## config.mk

```make
export PLATFORM = ihp-sg13g2
export DESIGN_NAME = alu_issue_ctrl
export DESIGN_NICKNAME = d
export VERILOG_FILES = /design/src/rtl/alu_issue_ctrl_pkg.sv /design/src/rtl/alu_rsp_fifo.sv /design/src/rtl/alu_issue_ctrl.sv
export SDC_FILE = /design/constraint.sdc
export NUM_CORES = 1
export LEC_CHECK = 0
export BUFFER_PORTS_ARGS = -buffer_cell sg13g2_buf_2
export CELL_PAD_IN_SITES_DETAIL_PLACEMENT = 1
export CELL_PAD_IN_SITES_GLOBAL_PLACEMENT = 2
export CORE_ASPECT_RATIO = 0.75
export CORE_UTILIZATION = 37
export DETAILED_ROUTE_END_ITERATION = 10
export PLACE_DENSITY_LB_ADDON = 0.2
export SLEW_MARGIN = 20
export SYNTH_ARGS = -nofsm -noshare
export SYNTH_HDL_FRONTEND = slang
export SYNTH_SLANG_ARGS = --single-unit
```

## constraint.sdc

```tcl
create_clock -name clk -period 1.3 [get_ports clk]
set_clock_uncertainty 0.2 [all_clocks]
set_input_delay 0.195 -clock clk [delete_from_list [all_inputs] [get_ports clk]]
set_output_delay 0.195 -clock clk [all_outputs]
set_load 0.02 [all_outputs]
```

## src/rtl/alu_issue_ctrl_pkg.sv

```systemverilog
// alu_issue_ctrl_pkg: shared ALU op encodings, FSM state type and flag helpers
//   ALU_OP_*      3-bit ALU select encodings
//   state_t       issue FSM states (IDLE, DRIVE)
//   op_has_carry  op reports a carry (ADD/SUB)
//   Response record layout, MSB first: {err, zero, carry, tag, f}
package alu_issue_ctrl_pkg;

    localparam logic [2:0] ALU_OP_LU0  = 3'd0;
    localparam logic [2:0] ALU_OP_LU1  = 3'd1;
    localparam logic [2:0] ALU_OP_LU2  = 3'd2;
    localparam logic [2:0] ALU_OP_LU3  = 3'd3;
    localparam logic [2:0] ALU_OP_ADD  = 3'd4;
    localparam logic [2:0] ALU_OP_SUB  = 3'd5;
    localparam logic [2:0] ALU_OP_ZERO = 3'd6;
    localparam logic [2:0] ALU_OP_ONES = 3'd7;

    localparam int RSP_FLAG_W = 3;

    typedef enum logic {IDLE, DRIVE} state_t;

    function automatic logic op_has_carry(input logic [2:0] op);
        return (op == ALU_OP_ADD) || (op == ALU_OP_SUB);
    endfunction

endpackage

```

## src/rtl/alu_rsp_fifo.sv

```systemverilog
// alu_rsp_fifo: first-word-visible in-order response buffer
//   clk, rst_n  clock, async active-low reset
//   flush       synchronous empty, overrides push/pop
//   push, din   write an entry (caller guarantees space)
//   pop         drop head entry; ignored when empty
//   dout        head entry (stale when empty)
//   count       entries held, empty  count == 0
module alu_rsp_fifo #(
    parameter int DEPTH = 4,
    parameter int W     = 8
) (
    input  logic                     clk,
    input  logic                     rst_n,
    input  logic                     flush,
    input  logic                     push,
    input  logic                     pop,
    input  logic [W-1:0]             din,
    output logic [W-1:0]             dout,
    output logic [$clog2(DEPTH):0]   count,
    output logic                     empty
);

    localparam int AW = $clog2(DEPTH);

    logic [W-1:0]  mem [DEPTH];
    logic [AW-1:0] wr_ptr, rd_ptr;
    logic          pop_ok;

    assign empty  = count == '0;
    assign pop_ok = pop && !empty;
    assign dout   = mem[rd_ptr];

    always_ff @(posedge clk)
        if (push && !flush) mem[wr_ptr] <= din;

    // Power-of-two depth lets the pointers wrap naturally.
    always_ff @(posedge clk or negedge rst_n) begin
        if (!rst_n) begin
            wr_ptr <= '0;
            rd_ptr <= '0;
            count  <= '0;
        end else if (flush) begin
            wr_ptr <= '0;
            rd_ptr <= '0;
            count  <= '0;
        end else begin
            if (push) wr_ptr <= wr_ptr + AW'(1);
            if (pop_ok) rd_ptr <= rd_ptr + AW'(1);
            count <= count + (AW+1)'(push) - (AW+1)'(pop_ok);
        end
    end

endmodule

```

## src/rtl/alu_issue_ctrl.sv

```systemverilog
// alu_issue_ctrl: issues commands to the 4-bit ALU and returns tagged results in order
//   clk, rst_n                       clock, async active-low reset
//   flush                            drop in-flight op and all buffered responses
//   cmd_valid/ready, op, a, b, tag   command handshake
//   alu_s, alu_a, alu_b              registered ALU inputs
//   alu_f, alu_carry                 ALU outputs, sampled after ALU_LAT cycles
//   rsp_valid/ready, f, carry, zero, err, tag   response handshake
//   op_count                         responses written, wrapping
module alu_issue_ctrl
    import alu_issue_ctrl_pkg::*;
#(
    parameter int WIDTH     = 4,
    parameter int TAG_W     = 2,
    parameter int ALU_LAT   = 1,
    parameter int RSP_DEPTH = 4,
    parameter int CNT_W     = 8
) (
    input  logic             clk,
    input  logic             rst_n,
    input  logic             flush,
    input  logic             cmd_valid,
    output logic             cmd_ready,
    input  logic [2:0]       cmd_op,
    input  logic [WIDTH-1:0] cmd_a,
    input  logic [WIDTH-1:0] cmd_b,
    input  logic [TAG_W-1:0] cmd_tag,
    output logic [2:0]       alu_s,
    output logic [WIDTH-1:0] alu_a,
    output logic [WIDTH-1:0] alu_b,
    input  logic [WIDTH-1:0] alu_f,
    input  logic             alu_carry,
    output logic             rsp_valid,
    input  logic             rsp_ready,
    output logic [WIDTH-1:0] rsp_f,
    output logic             rsp_carry,
    output logic             rsp_zero,
    output logic             rsp_err,
    output logic [TAG_W-1:0] rsp_tag,
    output logic [CNT_W-1:0] op_count
);

    localparam int RW = RSP_FLAG_W + TAG_W + WIDTH;
    localparam int CW = $clog2(ALU_LAT + 1);
    localparam int AW = $clog2(RSP_DEPTH);
    localparam logic [AW:0] FULL = (AW+1)'(RSP_DEPTH);

    state_t          state, state_nx;
    logic [CW-1:0]   wait_cnt;
    logic [TAG_W-1:0] tag_q;
    logic            accept, push, empty;
    logic            carry, zero, err;
    logic [AW:0]     count;
    logic [RW-1:0]   head;

    always_comb begin
        state_nx  = state;
        cmd_ready = 1'b0;
        accept    = 1'b0;
        push      = 1'b0;
        if (flush) begin
            state_nx = IDLE;
        end else if (state == IDLE) begin
            // Accepting only with a free slot reserves room for this op's response.
            cmd_ready = count < FULL;
            accept    = cmd_valid && cmd_ready;
            state_nx  = accept ? DRIVE : IDLE;
        end else begin
            push     = wait_cnt == CW'(1);
            state_nx = push ? IDLE : DRIVE;
        end
    end

    assign carry = op_has_carry(alu_s) && alu_carry;
    assign zero  = alu_f == '0;
    assign err   = (alu_s == ALU_OP_ZERO && alu_f != '0) || (alu_s == ALU_OP_ONES && alu_f != '1);

    always_ff @(posedge clk or negedge rst_n) begin
        if (!rst_n) begin
            state    <= IDLE;
            wait_cnt <= '0;
            alu_s    <= '0;
            alu_a    <= '0;
            alu_b    <= '0;
            tag_q    <= '0;
            op_count <= '0;
        end else begin
            state <= state_nx;
            if (accept) begin
                alu_s    <= cmd_op;
                alu_a    <= cmd_a;
                alu_b    <= cmd_b;
                tag_q    <= cmd_tag;
                wait_cnt <= CW'(ALU_LAT);
            end else if (state == DRIVE) begin
                wait_cnt <= wait_cnt - CW'(1);
            end
            if (push) op_count <= op_count + CNT_W'(1);
        end
    end

    alu_rsp_fifo #(.DEPTH(RSP_DEPTH), .W(RW)) u_fifo (
        .clk   (clk),
        .rst_n (rst_n),
        .flush (flush),
        .push  (push),
        .pop   (rsp_ready),
        .din   ({err, zero, carry, tag_q, alu_f}),
        .dout  (head),
        .count (count),
        .empty (empty)
    );

    // Stale storage is masked so an empty buffer always presents zeros.
    assign rsp_valid = !empty;
    assign {rsp_err, rsp_zero, rsp_carry, rsp_tag, rsp_f} = empty ? '0 : head;

endmodule

```

==> Yosys cells after proc, flatten, opt, wreduce, memory -nomap -nowiden <==
Memories as Yosys holds them, arrays and structs flattened.
Cells that the tools add are included.
{ "word_totals": {"in_bits": 23, "elab_cells": 59, "mem_bits_rw": 36, "mem_count": 1, "ff_bits": 30} }
{ "op_classes": {"addsub": 6, "reduce_logical": 16, "n_lt_le_gt_ge": 1, "eq_ne": 5, "muxes": 20} }
{ "memory_table": {"columns": ["memory", "depth", "width", "read_ports", "rd_clocked_by_memory_dff", "wr", "line_no", "rtl"], "rows": [
  ["u_fifo.mem", 4, 9, 1, 0, 1, "alu_rsp_fifo.sv:25", "logic [W-1:0] mem [DEPTH];"]
]} }
{ "op_table": {"columns": ["operator", "count"], "rows": [
  ["1-bit two-way mux", 14],
  ["3-bit == test (second input constant)", 4],
  ["9-bit two-way mux", 1],
  ["8-bit by 1-bit adder with 8-bit output (second input constant)", 1],
  ["2-bit two-way mux", 4],
  ["1-bit logical AND", 6],
  ["2-bit nonzero test", 3],
  ["2-bit by 1-bit adder with 2-bit output (second input constant)", 2],
  ["4-bit zero test", 1],
  ["4-bit != test (second input constant)", 1],
  ["4-bit nonzero test", 1],
  ["3-bit by 1-bit adder with 3-bit output", 1],
  ["3-bit zero test", 1],
  ["3-bit < comparator (second input constant)", 1],
  ["3-bit two-way mux", 1],
  ["3-bit by 1-bit subtractor with 3-bit output", 1],
  ["1-bit zero test", 2],
  ["1-bit logical OR", 2],
  ["1-bit subtractor (second input constant)", 1]
]} }

==> Depth between registers and ports, before layout <==
Gate-level depths: netlist of the first run.
{ "logic_depth": {"depth_word": 5, "depth_mapped": 6} }

==> Modules after synthesis <==
From an unflattened synthesis of the first run, not the netlist that was laid out.
{ "hier_totals": {"cells_unflattened": 226, "hier_area_um2": 5615.6} }
{ "by_module_without_submodules": {"columns": ["mod", "area_each_um2", "instances", "cells_each"], "rows": [
  ["alu_rsp_fifo", 3734.0, 1, 140],
  ["alu_issue_ctrl", 1881.5, 1, 86]
]} }

==> Worst setup path before layout of the first run <==
No wires, ideal clock.
{ "synth_timing": {"path_kind": "register -> register", "startpoint": "reg state", "endpoint": "mem u_fifo.mem[0][7] in the netlist's numbering", "arrival_time_ns": 0.907, "stages_incl_launch_ff": 6, "slack_ns": 0.072, "synth_period_minus_slack_ns": 1.228, "cell_sequence": "dfrbpq_1 > nand3b_1 > buf_4 > buf_16 > nor3_2 > mux2_1"} }
{ "synth_via": {"elab_chain_cells": 5} }
{ "synth_rtl": {"columns": ["item", "line_no", "rtl"], "rows": [
  ["from (decl)", "alu_issue_ctrl.sv:47", "state_t state, state_nx;"],
  ["from (signal assigned)", "alu_issue_ctrl.sv:87", "state <= state_nx;"],
  ["1-bit two-way mux", "alu_issue_ctrl.sv:62", "end else if (state == IDLE) begin"],
  ["1-bit two-way mux", "alu_issue_ctrl.sv:60", "if (flush) begin"],
  ["1-bit logical AND", "alu_rsp_fifo.sv:34", "if (push && !flush) mem[wr_ptr] <= din;"],
  ["1-bit two-way mux", "alu_rsp_fifo.sv:34", null],
  ["1-bit two-way mux (not written as such)", "alu_rsp_fifo.sv:34", null],
  ["to (decl)", "alu_rsp_fifo.sv:25", null]
]} }
Every way passes these cells.

==> Final worst setup path of the first run <==
{ "layout_timing": {"startpoint": "reg u_fifo.rd_ptr[0]", "endpoint": "out rsp_f[1]"} }
{ "layout_via": {"elab_chain_cells": 2} }
{ "layout_rtl": {"columns": ["item", "line_no", "rtl"], "rows": [
  ["from (decl)", "alu_rsp_fifo.sv:26", "logic [AW-1:0] wr_ptr, rd_ptr;"],
  ["from (signal assigned)", "alu_rsp_fifo.sv:48", "if (pop_ok) rd_ptr <= rd_ptr + AW'(1);"],
  ["memory 4 x 9 bit", null, null],
  ["9-bit two-way mux", "alu_issue_ctrl.sv:115", "assign {rsp_err, rsp_zero, rsp_carry, rsp_tag, rsp_f} = empty ? '0 : head;"],
  ["to (decl)", "alu_issue_ctrl.sv:34", "output logic [WIDTH-1:0] rsp_f,"]
]} }
Every way passes these cells.

==> qor.yml, run 1 <==
outcome: "finished, violations left"
violations: "max-fanout violations, negative setup slack"
synth_ff_type: "dfrbpq_1"
dp_hpwl_mm: 7.614
cts.sinks: 66
fin_ws_ns: -0.09050
dr_wl_metal4_um: 10
grt_pass1_wl_mm: 16.75
clock_latency_ns: 0.29
start_util_pct: 38.21
wl_per_cell_um: 26.66
first_iter_violations: 72
postRouteAntennaNets: 0
cts_buffers: 17
antenna_found_initial: 0
worstPathArrival_ns: 1.00
hold_path_class: "in2reg"
die_h_um: 140.1
cp-end-kind: "output port"
core_area_sq_um: 14260
slowest_delay_ns: 0.23
worstPathCellList: "buf_8 > mux4_1 > and2_2 > buf_8"
path_class: "reg2out"
slew_viol_final: 0
leakagePower_uw: 0.4401
synth-seq-cells: 66
drive_gt1_share_pct: 25.26
startpoint_type: "flop"
grt_pass1_vias: 2489
grt_max_degree: 17
syn_area_sq_um: 5447
cts_tree: "built"
wl_metal2_mm: 5.633
num-nets-final: 403
fp-row-count: 27
power_density_nw_per_um2: 870.6
reg2reg_from: "wait_cnt"
p_sw_share_pct: 17.97
hold_ws_ns: 0.02845
viasPerCell: 5.199
dp_cells: 335
cp.required_ns: 0.90
grt_usage_pct: 6.159
grt_overflow: 0
power_frac_clock_pct: 38.5
holdPathStages: 3
irDropWorstVdd_mv: 9.221
grt_setup_unrepaired: "true"
syn_avg_cell_area_sq_um: 24.10
crit_family: "multiplexers"
worst-path-buf-inv: 2
dieArea_sq_um: 24530
clk_pin_slew_ns: 0.03
drv_fanout: 1
gp_congestion: 0.5090
ys_seq_area_share_pct: 59.36
vias: 2038
yosysWarnings: 1
layout_commonest_cell: "dfrbpq_1"
portBuffers: 52
crit_path_max_fanout: 6
worst_slew_pin_slew_ns: 0.2428
cts_root_buf: "buf_8"
highest_layer: "Metal4"
drc_errors: 0
seqPwrFrac_pct: 49.8
finalHoldViolations: 0
pwr-share-comb_pct: 11.7
p_int_uw: 5570
cp_slowest_cell: "mux4_1"
min_from: "alu_f[0]"
die_x_um: 175.1
min_period_ns: 1.391
crit_path_frequent_cell: "buf_8"
layout.cells.non_filler: 392
syn_inst: 226
fin_crit_sh_pct: 107.0
firstDrtPassIters: 4
r2r_end: "u_fifo.count[2]"
htreeDepth: 4
hold_end: "u_fifo.mem[2][0]"
rr_worst_depth: 6
diodes: 0
wl_metal3_mm: 4.806
r2r_slack_ns: 0.08
drv_cap: 0
syn_to_final_growth_pct: 43.20
drt-total-wl_mm: 10.45
final_cell_mix: "dfrbpq_1, buf_2, mux2_1"
ios: 53
fmax_mhz: 719.2
taps: 0
slew_headroom_pct: 90.32
power_switching_uw: 1220
clk_path_buf_depth: 2
yosysUniqueCellTypes: 29
setup_violations: 9
[metrics by stage]
stage	instance area (sq um)	worst slack, ns	power (uW)	utilization (%)	setup TNS [ns]
final	7800	-0.09050	6791	54.72	-0.7001
after floorplan	5701	0.07152	3837	-	0
after detailed placement	6378	-0.02966	4122	44.74	-0.1303
after CTS	7691	-0.1190	6829	53.95	-0.8894
after global placement	6378	-0.01909	4107	44.74	-0.09291
after global routing	7800	-0.1405	7048	54.72	-1.203
[logic make-up after synthesis]
group | count (synthesis) | synth area share [%]
compound gates | 13 | 2.298
xor+xnor | 14 | 3.731
buf+inv | 18 | 3.265
flops | 66 | 59.36
mux | 53 | 20.95
other cells | 1 | 0.1332
simple gates | 61 | 10.26
[sequential cells by signal, summed over array words and instances, names as in the netlist, 2 cells and up]
| signal | flops |
|---|---|
| u_fifo.rd_ptr | 2 |
| op_count | 8 |
| u_fifo.count | 3 |
| alu_a | 4 |
| tag_q | 2 |
| alu_b | 4 |
| alu_s | 3 |
| u_fifo.wr_ptr | 2 |
| u_fifo.mem | 36 |
[metal layers]
layer / vias to the layer above / global-route usage [%]
Metal5: - / 0
Metal4: 0 / 0
Metal3: 6 / 10.49
Metal2: 885 / 14.60
Metal1: 1147 / -
[power by group through the flow]
stage | Sequential, uW | Clock, uW | Combinational [uW]
floorplan | 3430 | 0 | 404
global placement | 3400 | 0 | 705
detailed placement | 3400 | 0 | 721
CTS | 3390 | 2650 | 789
global route | 3420 | 2760 | 871
finish | 3380 | 2620 | 795
[worst register-to-register path: cells and delay by family, from the launching register on]
kind                   cells  stage delay (ns)
buffers and inverters      2             0.22
AND/OR/NAND/NOR            3             0.37
AO/OA/AOI/OAI              1             0.08
flip-flops                 1             0.19
[how the worst max path moves through the flow]
stage	slack (ns)	depth (start not counted)	to	from
floorplan	0.07	5	u_fifo.mem[0][7]	state
global placement	-0.02	6	u_fifo.mem[1][7]	flush
detailed placement	-0.03	6	u_fifo.mem[1][3]	flush
CTS	-0.12	4	rsp_err	u_fifo.rd_ptr[0]
global route	-0.14	4	rsp_f[0]	u_fifo.rd_ptr[0]
finish	-0.09	4	rsp_f[1]	u_fifo.rd_ptr[0]
[layout make-up]
class / instances / area [sq um]
fillers: 855 / 6456
repair buffers: 110 / 1381
flip-flops and latches: 66 / 3241
clock inverters: 14 / 76.20
clock buffers: 17 / 749.3
inverters: 8 / 43.55
tie cells: 36 / 261.3
multi-input cells: 141 / 2048
[cells in the mapped netlist (all sizes together) (6+ instances only)]
| library cell | n | area (sq um) |
|---|---|---|
| nor2 | 10 | 72.58 |
| nand3 | 8 | 72.58 |
| nor3 | 6 | 61.69 |
| buf | 10 | 134.3 |
| nand2b | 6 | 54.43 |
| xor2 | 6 | 87.09 |
| and2 | 10 | 90.72 |
| inv | 8 | 43.55 |
| dfrbpq | 66 | 3233 |
| mux2 | 44 | 798.3 |
| xnor2 | 8 | 116.1 |
| nand2 | 9 | 65.32 |
| mux4 | 9 | 342.9 |
| o21ai | 7 | 63.50 |
[repair_timing]
| item | 4_1_cts | 5_1_grt |
|---|---|---|
| endpoints found under the hold margin | 32 | 0 |
| setup buffers | 4 | 2 |
| setup endpoints to repair | 10 | 18 |
| hold buffers | 20 | 0 |
| cloned | 0 | 0 |
| pin swaps | 6 | 8 |
| gates resized for setup | 15 | 13 |
(Power assumes the default switching activity.)
==> inputs of run 2 (changes only) <==
--- a/config.mk
+++ b/config.mk
@@ -15,4 +15,5 @@
 export SLEW_MARGIN = 20
 export SYNTH_ARGS = -nofsm -noshare
 export SYNTH_HDL_FRONTEND = slang
+export SYNTH_HIERARCHICAL = 1
 export SYNTH_SLANG_ARGS = --single-unit
==> run 2 against run 1 <==
  * The flow still finishes with violations (max-fanout violations, negative setup slack)
  * Largest cell class unchanged
  * Critical path type unchanged
  * Area after synthesis up 3.1%
  * Sequential power about the same
  * Register-to-register slack worse by 0.11 ns
  * Highest routed layer unchanged
  * Largest power group unchanged
  * Routed wire length is 0.71% higher
  * Final cell count increased by 1.0%
  * Synthesized cell count stayed put
  * First-iteration DRC count fell by 6.9%
==> qor.yml, run 2 <==
outcome: "finished, violations left"
violations: "max-fanout violations, negative setup slack"
synth_ff_type: "dfrbpq_1"
layout_commonest_cell: "dfrbpq_1"
drive_gt1_share_pct: 30.56
clk_path_buf_depth: 2
dpl-instance-area_sq_um: 6477
dieArea_sq_um: 25120
worstPathArrival_ns: 1.00
final_cell_mix: "dfrbpq_1, buf_2, mux2_1"
r2r_slack_ns: -0.03
regMostFlops: "u_fifo/mem"
dp_cells: 337
cts_buffers: 17
wl_per_cell_um: 26.58
drv_cap: 0
finalHoldViolations: 0
wl_metal2_mm: 5.679
grt_setup_unrepaired: "true"
hold_end: "u_fifo/rd_ptr[1]"
die_x_um: 177.3
slowest_delay_ns: 0.24
diodes: 0
worst_slew_pin_slew_ns: 0.2375
p_int_uw: 5638
grt_overflow: 0
crit_path_max_fanout: 6
cp-end-kind: "output port"
hold_path_class: "in2reg"
postRouteAntennaNets: 0
clk_pin_slew_ns: 0.03
p_sw_share_pct: 18.25
num-nets-final: 407
leakagePower_uw: 0.4429
syn_area_sq_um: 5616
yosysMostFrequentCell: "dfrbpq_1"
synth-seq-cells: 66
min_from: "rsp_ready"
first_iter_violations: 67
pwr-share-comb_pct: 13.4
viasPerCell: 5.187
htreeDepth: 4
path_class: "reg2out"
slew_headroom_pct: 90.53
drv_fanout: 1
antenna_found_initial: 0
startpoint_type: "flop"
die_h_um: 141.7
holdPathStages: 4
firstDrtPassIters: 4
final_cell_area_sq_um: 8021
synth.largest_area_cell: "dfrbpq_1"
drt-total-wl_mm: 10.52
drc_errors: 0
regArea_sq_um: 3242
portBuffers: 52
syn_inst: 226
final_core_util_pct: 55.51
seqPwrFrac_pct: 48.6
ys_top_cells_by_count: "dfrbpq_1, mux2_1, inv_1, nor2b_1, mux4_1"
setup_violations: 30
ios: 53
dp_hpwl_mm: 7.621
syn_avg_cell_area_sq_um: 24.85
fin_crit_sh_pct: 107.0
power_frac_clock_pct: 37.9
vias: 2054
start_util_pct: 38.86
cts_root_buf: "buf_8"
wl_metal3_mm: 4.837
cts.sinks: 66
worstPathCellList: "buf_8 > mux4_1 > nor2b_2 > buf_8"
power_switching_uw: 1258
cp_slowest_cell: "mux4_1"
reg2reg_from: "wait_cnt"
synth_top_area_share_pct: 57.58
synthTopCellsByArea: "dfrbpq_1, mux2_1, mux4_1"
grt_pass1_vias: 2419
crit_path_frequent_cell: "buf_8"
grt_pass1_wl_mm: 16.57
fmax_mhz: 719.2
fp-row-count: 27
taps: 0
power_density_nw_per_um2: 859.8
clock_latency_ns: 0.30
syn_to_final_growth_pct: 42.84
multiInputGateArea_sq_um: 2119
core_area_sq_um: 14450
gp_congestion: 0.5141
yosysWarnings: 4
cp.required_ns: 0.90
largest_reg_flops: 36
fill_cells: 861
cts_tree: "built"
fin_ws_ns: -0.09048
grt_usage_pct: 6.033
grt_max_degree: 17
ys_seq_area_share_pct: 57.58
rr_worst_depth: 6
dr_wl_metal4_um: 6
yosysUniqueCellTypes: 31
layout.cells.non_filler: 396
min_period_ns: 1.390
r2r_end: "u_fifo/mem[3][3]"
slew_viol_final: 0
irDropWorstVdd_mv: 7.060
top_regs: "u_fifo/mem x36, op_count x8"
run 2: worst max path at each step:
stage	start	to	slack (ns)	depth (start not counted)
finish	u_fifo/rd_ptr[0]	rsp_f[0]	-0.09	4
global route	u_fifo/rd_ptr[0]	rsp_f[0]	-0.14	4
CTS	u_fifo/rd_ptr[0]	rsp_f[0]	-0.12	4
detailed placement	flush	u_fifo/mem[3][5]	-0.12	7
global placement	flush	u_fifo/mem[2][1]	-0.06	8
floorplan	flush	u_fifo/mem[1][8]	0.0003	8
run 2: power groups by stage:
stage               Sequential [uW]  Combinational, uW  Clock [uW]
global route                   3390                997        2750
global placement               3370                782           0
CTS                            3360                854        2660
detailed placement             3370                792           0
finish                         3350                926        2620
floorplan                      3410                478           0
run 2: layout make-up:
type | instances | share of cell area, %
multi-input cells | 135 | 26.42
flip-flops and latches | 66 | 40.42
repair buffers | 115 | 18.50
clock buffers | 17 | 9.342
tie cells | 36 | 3.257
inverters | 13 | 1.108
clock inverters | 14 | 0.9500
run 2: what timing repair did:
item / CTS / global route
hold buffers: 19 / 0
pin swaps: 4 / 5
endpoints found under the hold margin: 33 / 0
gates resized for setup: 18 / 30
endpoints found under the setup margin: 32 / 49
setup buffers: 6 / 4
run 2: through the flow:
step                setup TNS [ns]  power [uW]  setup WS, ns  hold WS (ns)
floorplan                        0        3886     0.0003008       0.09201
global placement            -1.752        4156      -0.06086       0.06953
detailed placement          -3.320        4167       -0.1158       0.06958
CTS                         -1.013        6870       -0.1166      0.008337
global route                -2.907        7134       -0.1434       0.02632
finish                     -0.8304        6897      -0.09048       0.01501
run 2: layer usage:
metal | vias to the layer above | share of wire [%] | GRT usage, %
Metal1 | 1160 | - | -
Metal2 | 890 | 54 | 14.29
Metal3 | 4 | 46 | 10.26
Metal4 | 0 | 0.057 | 0
Metal5 | - | 0 | 0
run 2: critical path, delay by kind of cell (launching register included):
family | cells | cell delay [ns]
mux | 1 | 0.24
flops | 1 | 0.20
buf+inv | 2 | 0.18
simple gates | 1 | 0.10
run 2: cell families (layout without fill, tap and decap cells):
logic type      after synthesis  after routing  synth area share, %
flops                        66             66                57.58
mux                          59             59                22.46
simple gates                 54             54                9.790
buf+inv                      24            159                5.137
compound gates               11             11                2.068
xor+xnor                     11             11                2.843
other cells                   1             36               0.1292
==> inputs of run 3 (changes only) <==
--- a/config.mk
+++ b/config.mk
@@ -6,10 +6,8 @@
 export NUM_CORES = 1
 export LEC_CHECK = 0
 export BUFFER_PORTS_ARGS = -buffer_cell sg13g2_buf_2
-export CELL_PAD_IN_SITES_DETAIL_PLACEMENT = 1
-export CELL_PAD_IN_SITES_GLOBAL_PLACEMENT = 2
 export CORE_ASPECT_RATIO = 0.75
-export CORE_UTILIZATION = 37
+export CORE_UTILIZATION = 50
 export DETAILED_ROUTE_END_ITERATION = 10
 export PLACE_DENSITY_LB_ADDON = 0.2
 export SLEW_MARGIN = 20
==> constraint.sdc (replaced) <==
create_clock -name clk -period 1.3 [get_ports clk]
set_clock_uncertainty 0.2 [all_clocks]
set_input_delay 0.26 -clock clk [delete_from_list [all_inputs] [get_ports clk]]
set_output_delay 0.26 -clock clk [all_outputs]
set_load 0.02 [all_outputs]
==> run 3 against run 2 <==
  * The run still ends with max-fanout violations, negative setup slack unresolved
  * Count of clock-buffer cells in the layout did not move
  * Critical path depth unchanged
  * Final cell count up 0.76%
  * Cell area shrank 6.1%
  * Global-route usage grew 1.0 points
  * Via count increased by 3.1%
  * First-iteration DRC count is 3.0% lower
  * Sequential power barely moved
  * Maximum frequency shrank 8.2%
  * Die area down 21%
  * Sequential share of layout area up 2.6 points
  * Critical endpoint is now rsp_carry
==> qor.yml, run 3 (synthesis gave the netlist of run 2 again) <==
final_cell_area_sq_um: 7533
dpl-instance-area_sq_um: 6552
grt_max_degree: 17
num-nets-final: 410
startpoint_type: "flop"
die_h_um: 126.8
largest_reg_flops: 36
outcome: "finished, violations left"
diodes: 0
cts_tree: "built"
core_area_sq_um: 10600
fill_cells: 454
p_sw_share_pct: 19.00
min_period_ns: 1.515
viasPerCell: 5.308
wl_per_cell_um: 24.12
taps: 0
leakagePower_uw: 0.2569
antenna_found_initial: 0
grt_usage_pct: 7.061
ios: 53
violations: "max-fanout violations, negative setup slack"
dieArea_sq_um: 19950
first_iter_violations: 65
irDropWorstVdd_mv: 9.669
syn_to_final_growth_pct: 34.15
clk_path_buf_depth: 2
clk_pin_slew_ns: 0.03
crit_path_max_fanout: 3
pre_cts_ws_ns: -0.1229
seqPwrFrac_pct: 57.7
worstPathArrival_ns: 1.05
postRouteAntennaNets: 0
clock_latency_ns: 0.34
cts.sinks: 66
path_class: "reg2out"
drive_gt1_share_pct: 28.82
layout_commonest_cell: "dfrbpq_1"
cts_root_buf: "buf_4"
htreeDepth: 4
portBuffers: 52
gp_congestion: 0.4889
hold_path_class: "in2reg"
setup_violations: 10
fp-row-count: 23
firstDrtPassIters: 4
grt_pass1_wl_mm: 15.36
power_density_nw_per_um2: 769.2
power_frac_clock_pct: 27.1
p_int_uw: 4694
drv_fanout: 1
drv_cap: 0
vias: 2118
grt_setup_unrepaired: "true"
grt_overflow: 0
fin_ws_ns: -0.2149
fin_crit_sh_pct: 116.5
grt_pass1_vias: 2383
power_switching_uw: 1101
cp.required_ns: 0.84
final_cell_mix: "dfrbpq_1, buf_2, mux2_1"
start_util_pct: 52.98
finalHoldViolations: 0
top_regs: "u_fifo/mem x36, op_count x8"
drt-total-wl_mm: 9.622
slew_headroom_pct: 91.65
regMostFlops: "u_fifo/mem"
pwr-share-comb_pct: 15.2
worst_slew_pin_slew_ns: 0.2093
drc_errors: 0
die_x_um: 157.4
cts_buffers: 17
fmax_mhz: 660.1
cp-end-kind: "output port"
dp_hpwl_mm: 6.885
slew_viol_final: 0
## run 3: cell types whose count changed in the layout (fill, tap and decap cells not counted), sizes merged
cell | before | now
buf | 113 | 120
dlygate4sd3 | 19 | 15
## run 3: critical path: stages (launching register included)
cell,delay (ns)
dfrbpq_2,0.21
buf_4,0.12
mux4_1,0.22
nor2b_1,0.07
buf_2,0.09
## run 3: final cells by class
type,instances,area [sq um],share of cell area [%]
Timing Repair Buffer,118,1381,18.33
Clock buffer,17,391.9,5.202
Clock inverter,14,76.20,1.012
Sequential cell,66,3244,43.06
Inverter,13,81.65,1.084
Tie cell,36,261.3,3.468
Multi-Input combinational cell,135,2097,27.84
## run 3: metal layers
metal / up-vias / GRT usage [%] / part of all wire (%) / wire, um
Metal4: 0 / 0 / 1.4 / 131
Metal3: 22 / 11.86 / 45 / 4340
Metal1: 1159 / - / - / -
Metal2: 937 / 16.91 / 54 / 5150
Metal5: - / 0 / 0 / 0
## run 3: per-stage QoR
stage	hold WS (ns)	instances	TNS (ns)	util [%]	power, uW
after detailed placement	0.06894	341	-3.807	61.81	4170
after CTS	0.007983	393	-2.040	69.41	5789
final	0.01862	399	-1.870	71.07	5795
after floorplan	0.09372	261	-1.114	-	3885
after global routing	0.01191	399	-3.184	71.07	6017
after global placement	0.06590	341	-2.890	61.81	4150
## run 3: worst paths after layout
kind / slack, ns / startpoint / cells past startpoint / endpoint
worst max-delay path: -0.21 / u_fifo/rd_ptr[0] / 4 / rsp_carry
worst min-delay path: 0.02 / cmd_valid / 4 / wait_cnt
worst max register to register: 0.03 / state / 6 / u_fifo/mem[1][0]
worst min register to register: 0.07 / op_count[7] / 1 / op_count[7]
max in group asynchronous: 0.31 / rst_n / 3 / alu_s[0]
min in group asynchronous: 0.31 / rst_n / 2 / op_count[7]
## run 3: power groups by stage
stage,clock network [uW],registers (uW),logic (uW)
after floorplan,0,3410,478
after global placement,0,3360,786
after detailed placement,0,3370,801
after CTS,1600,3340,849
after global routing,1690,3380,948
final,1570,3350,879
## run 3: what timing repair did
action	4_1_cts	5_1_grt
hold buffers	15	0
endpoints found under the hold margin	16	0
pin swaps	2	5
resized for setup	12	21
setup endpoints to repair	11	48
setup buffers	6	7
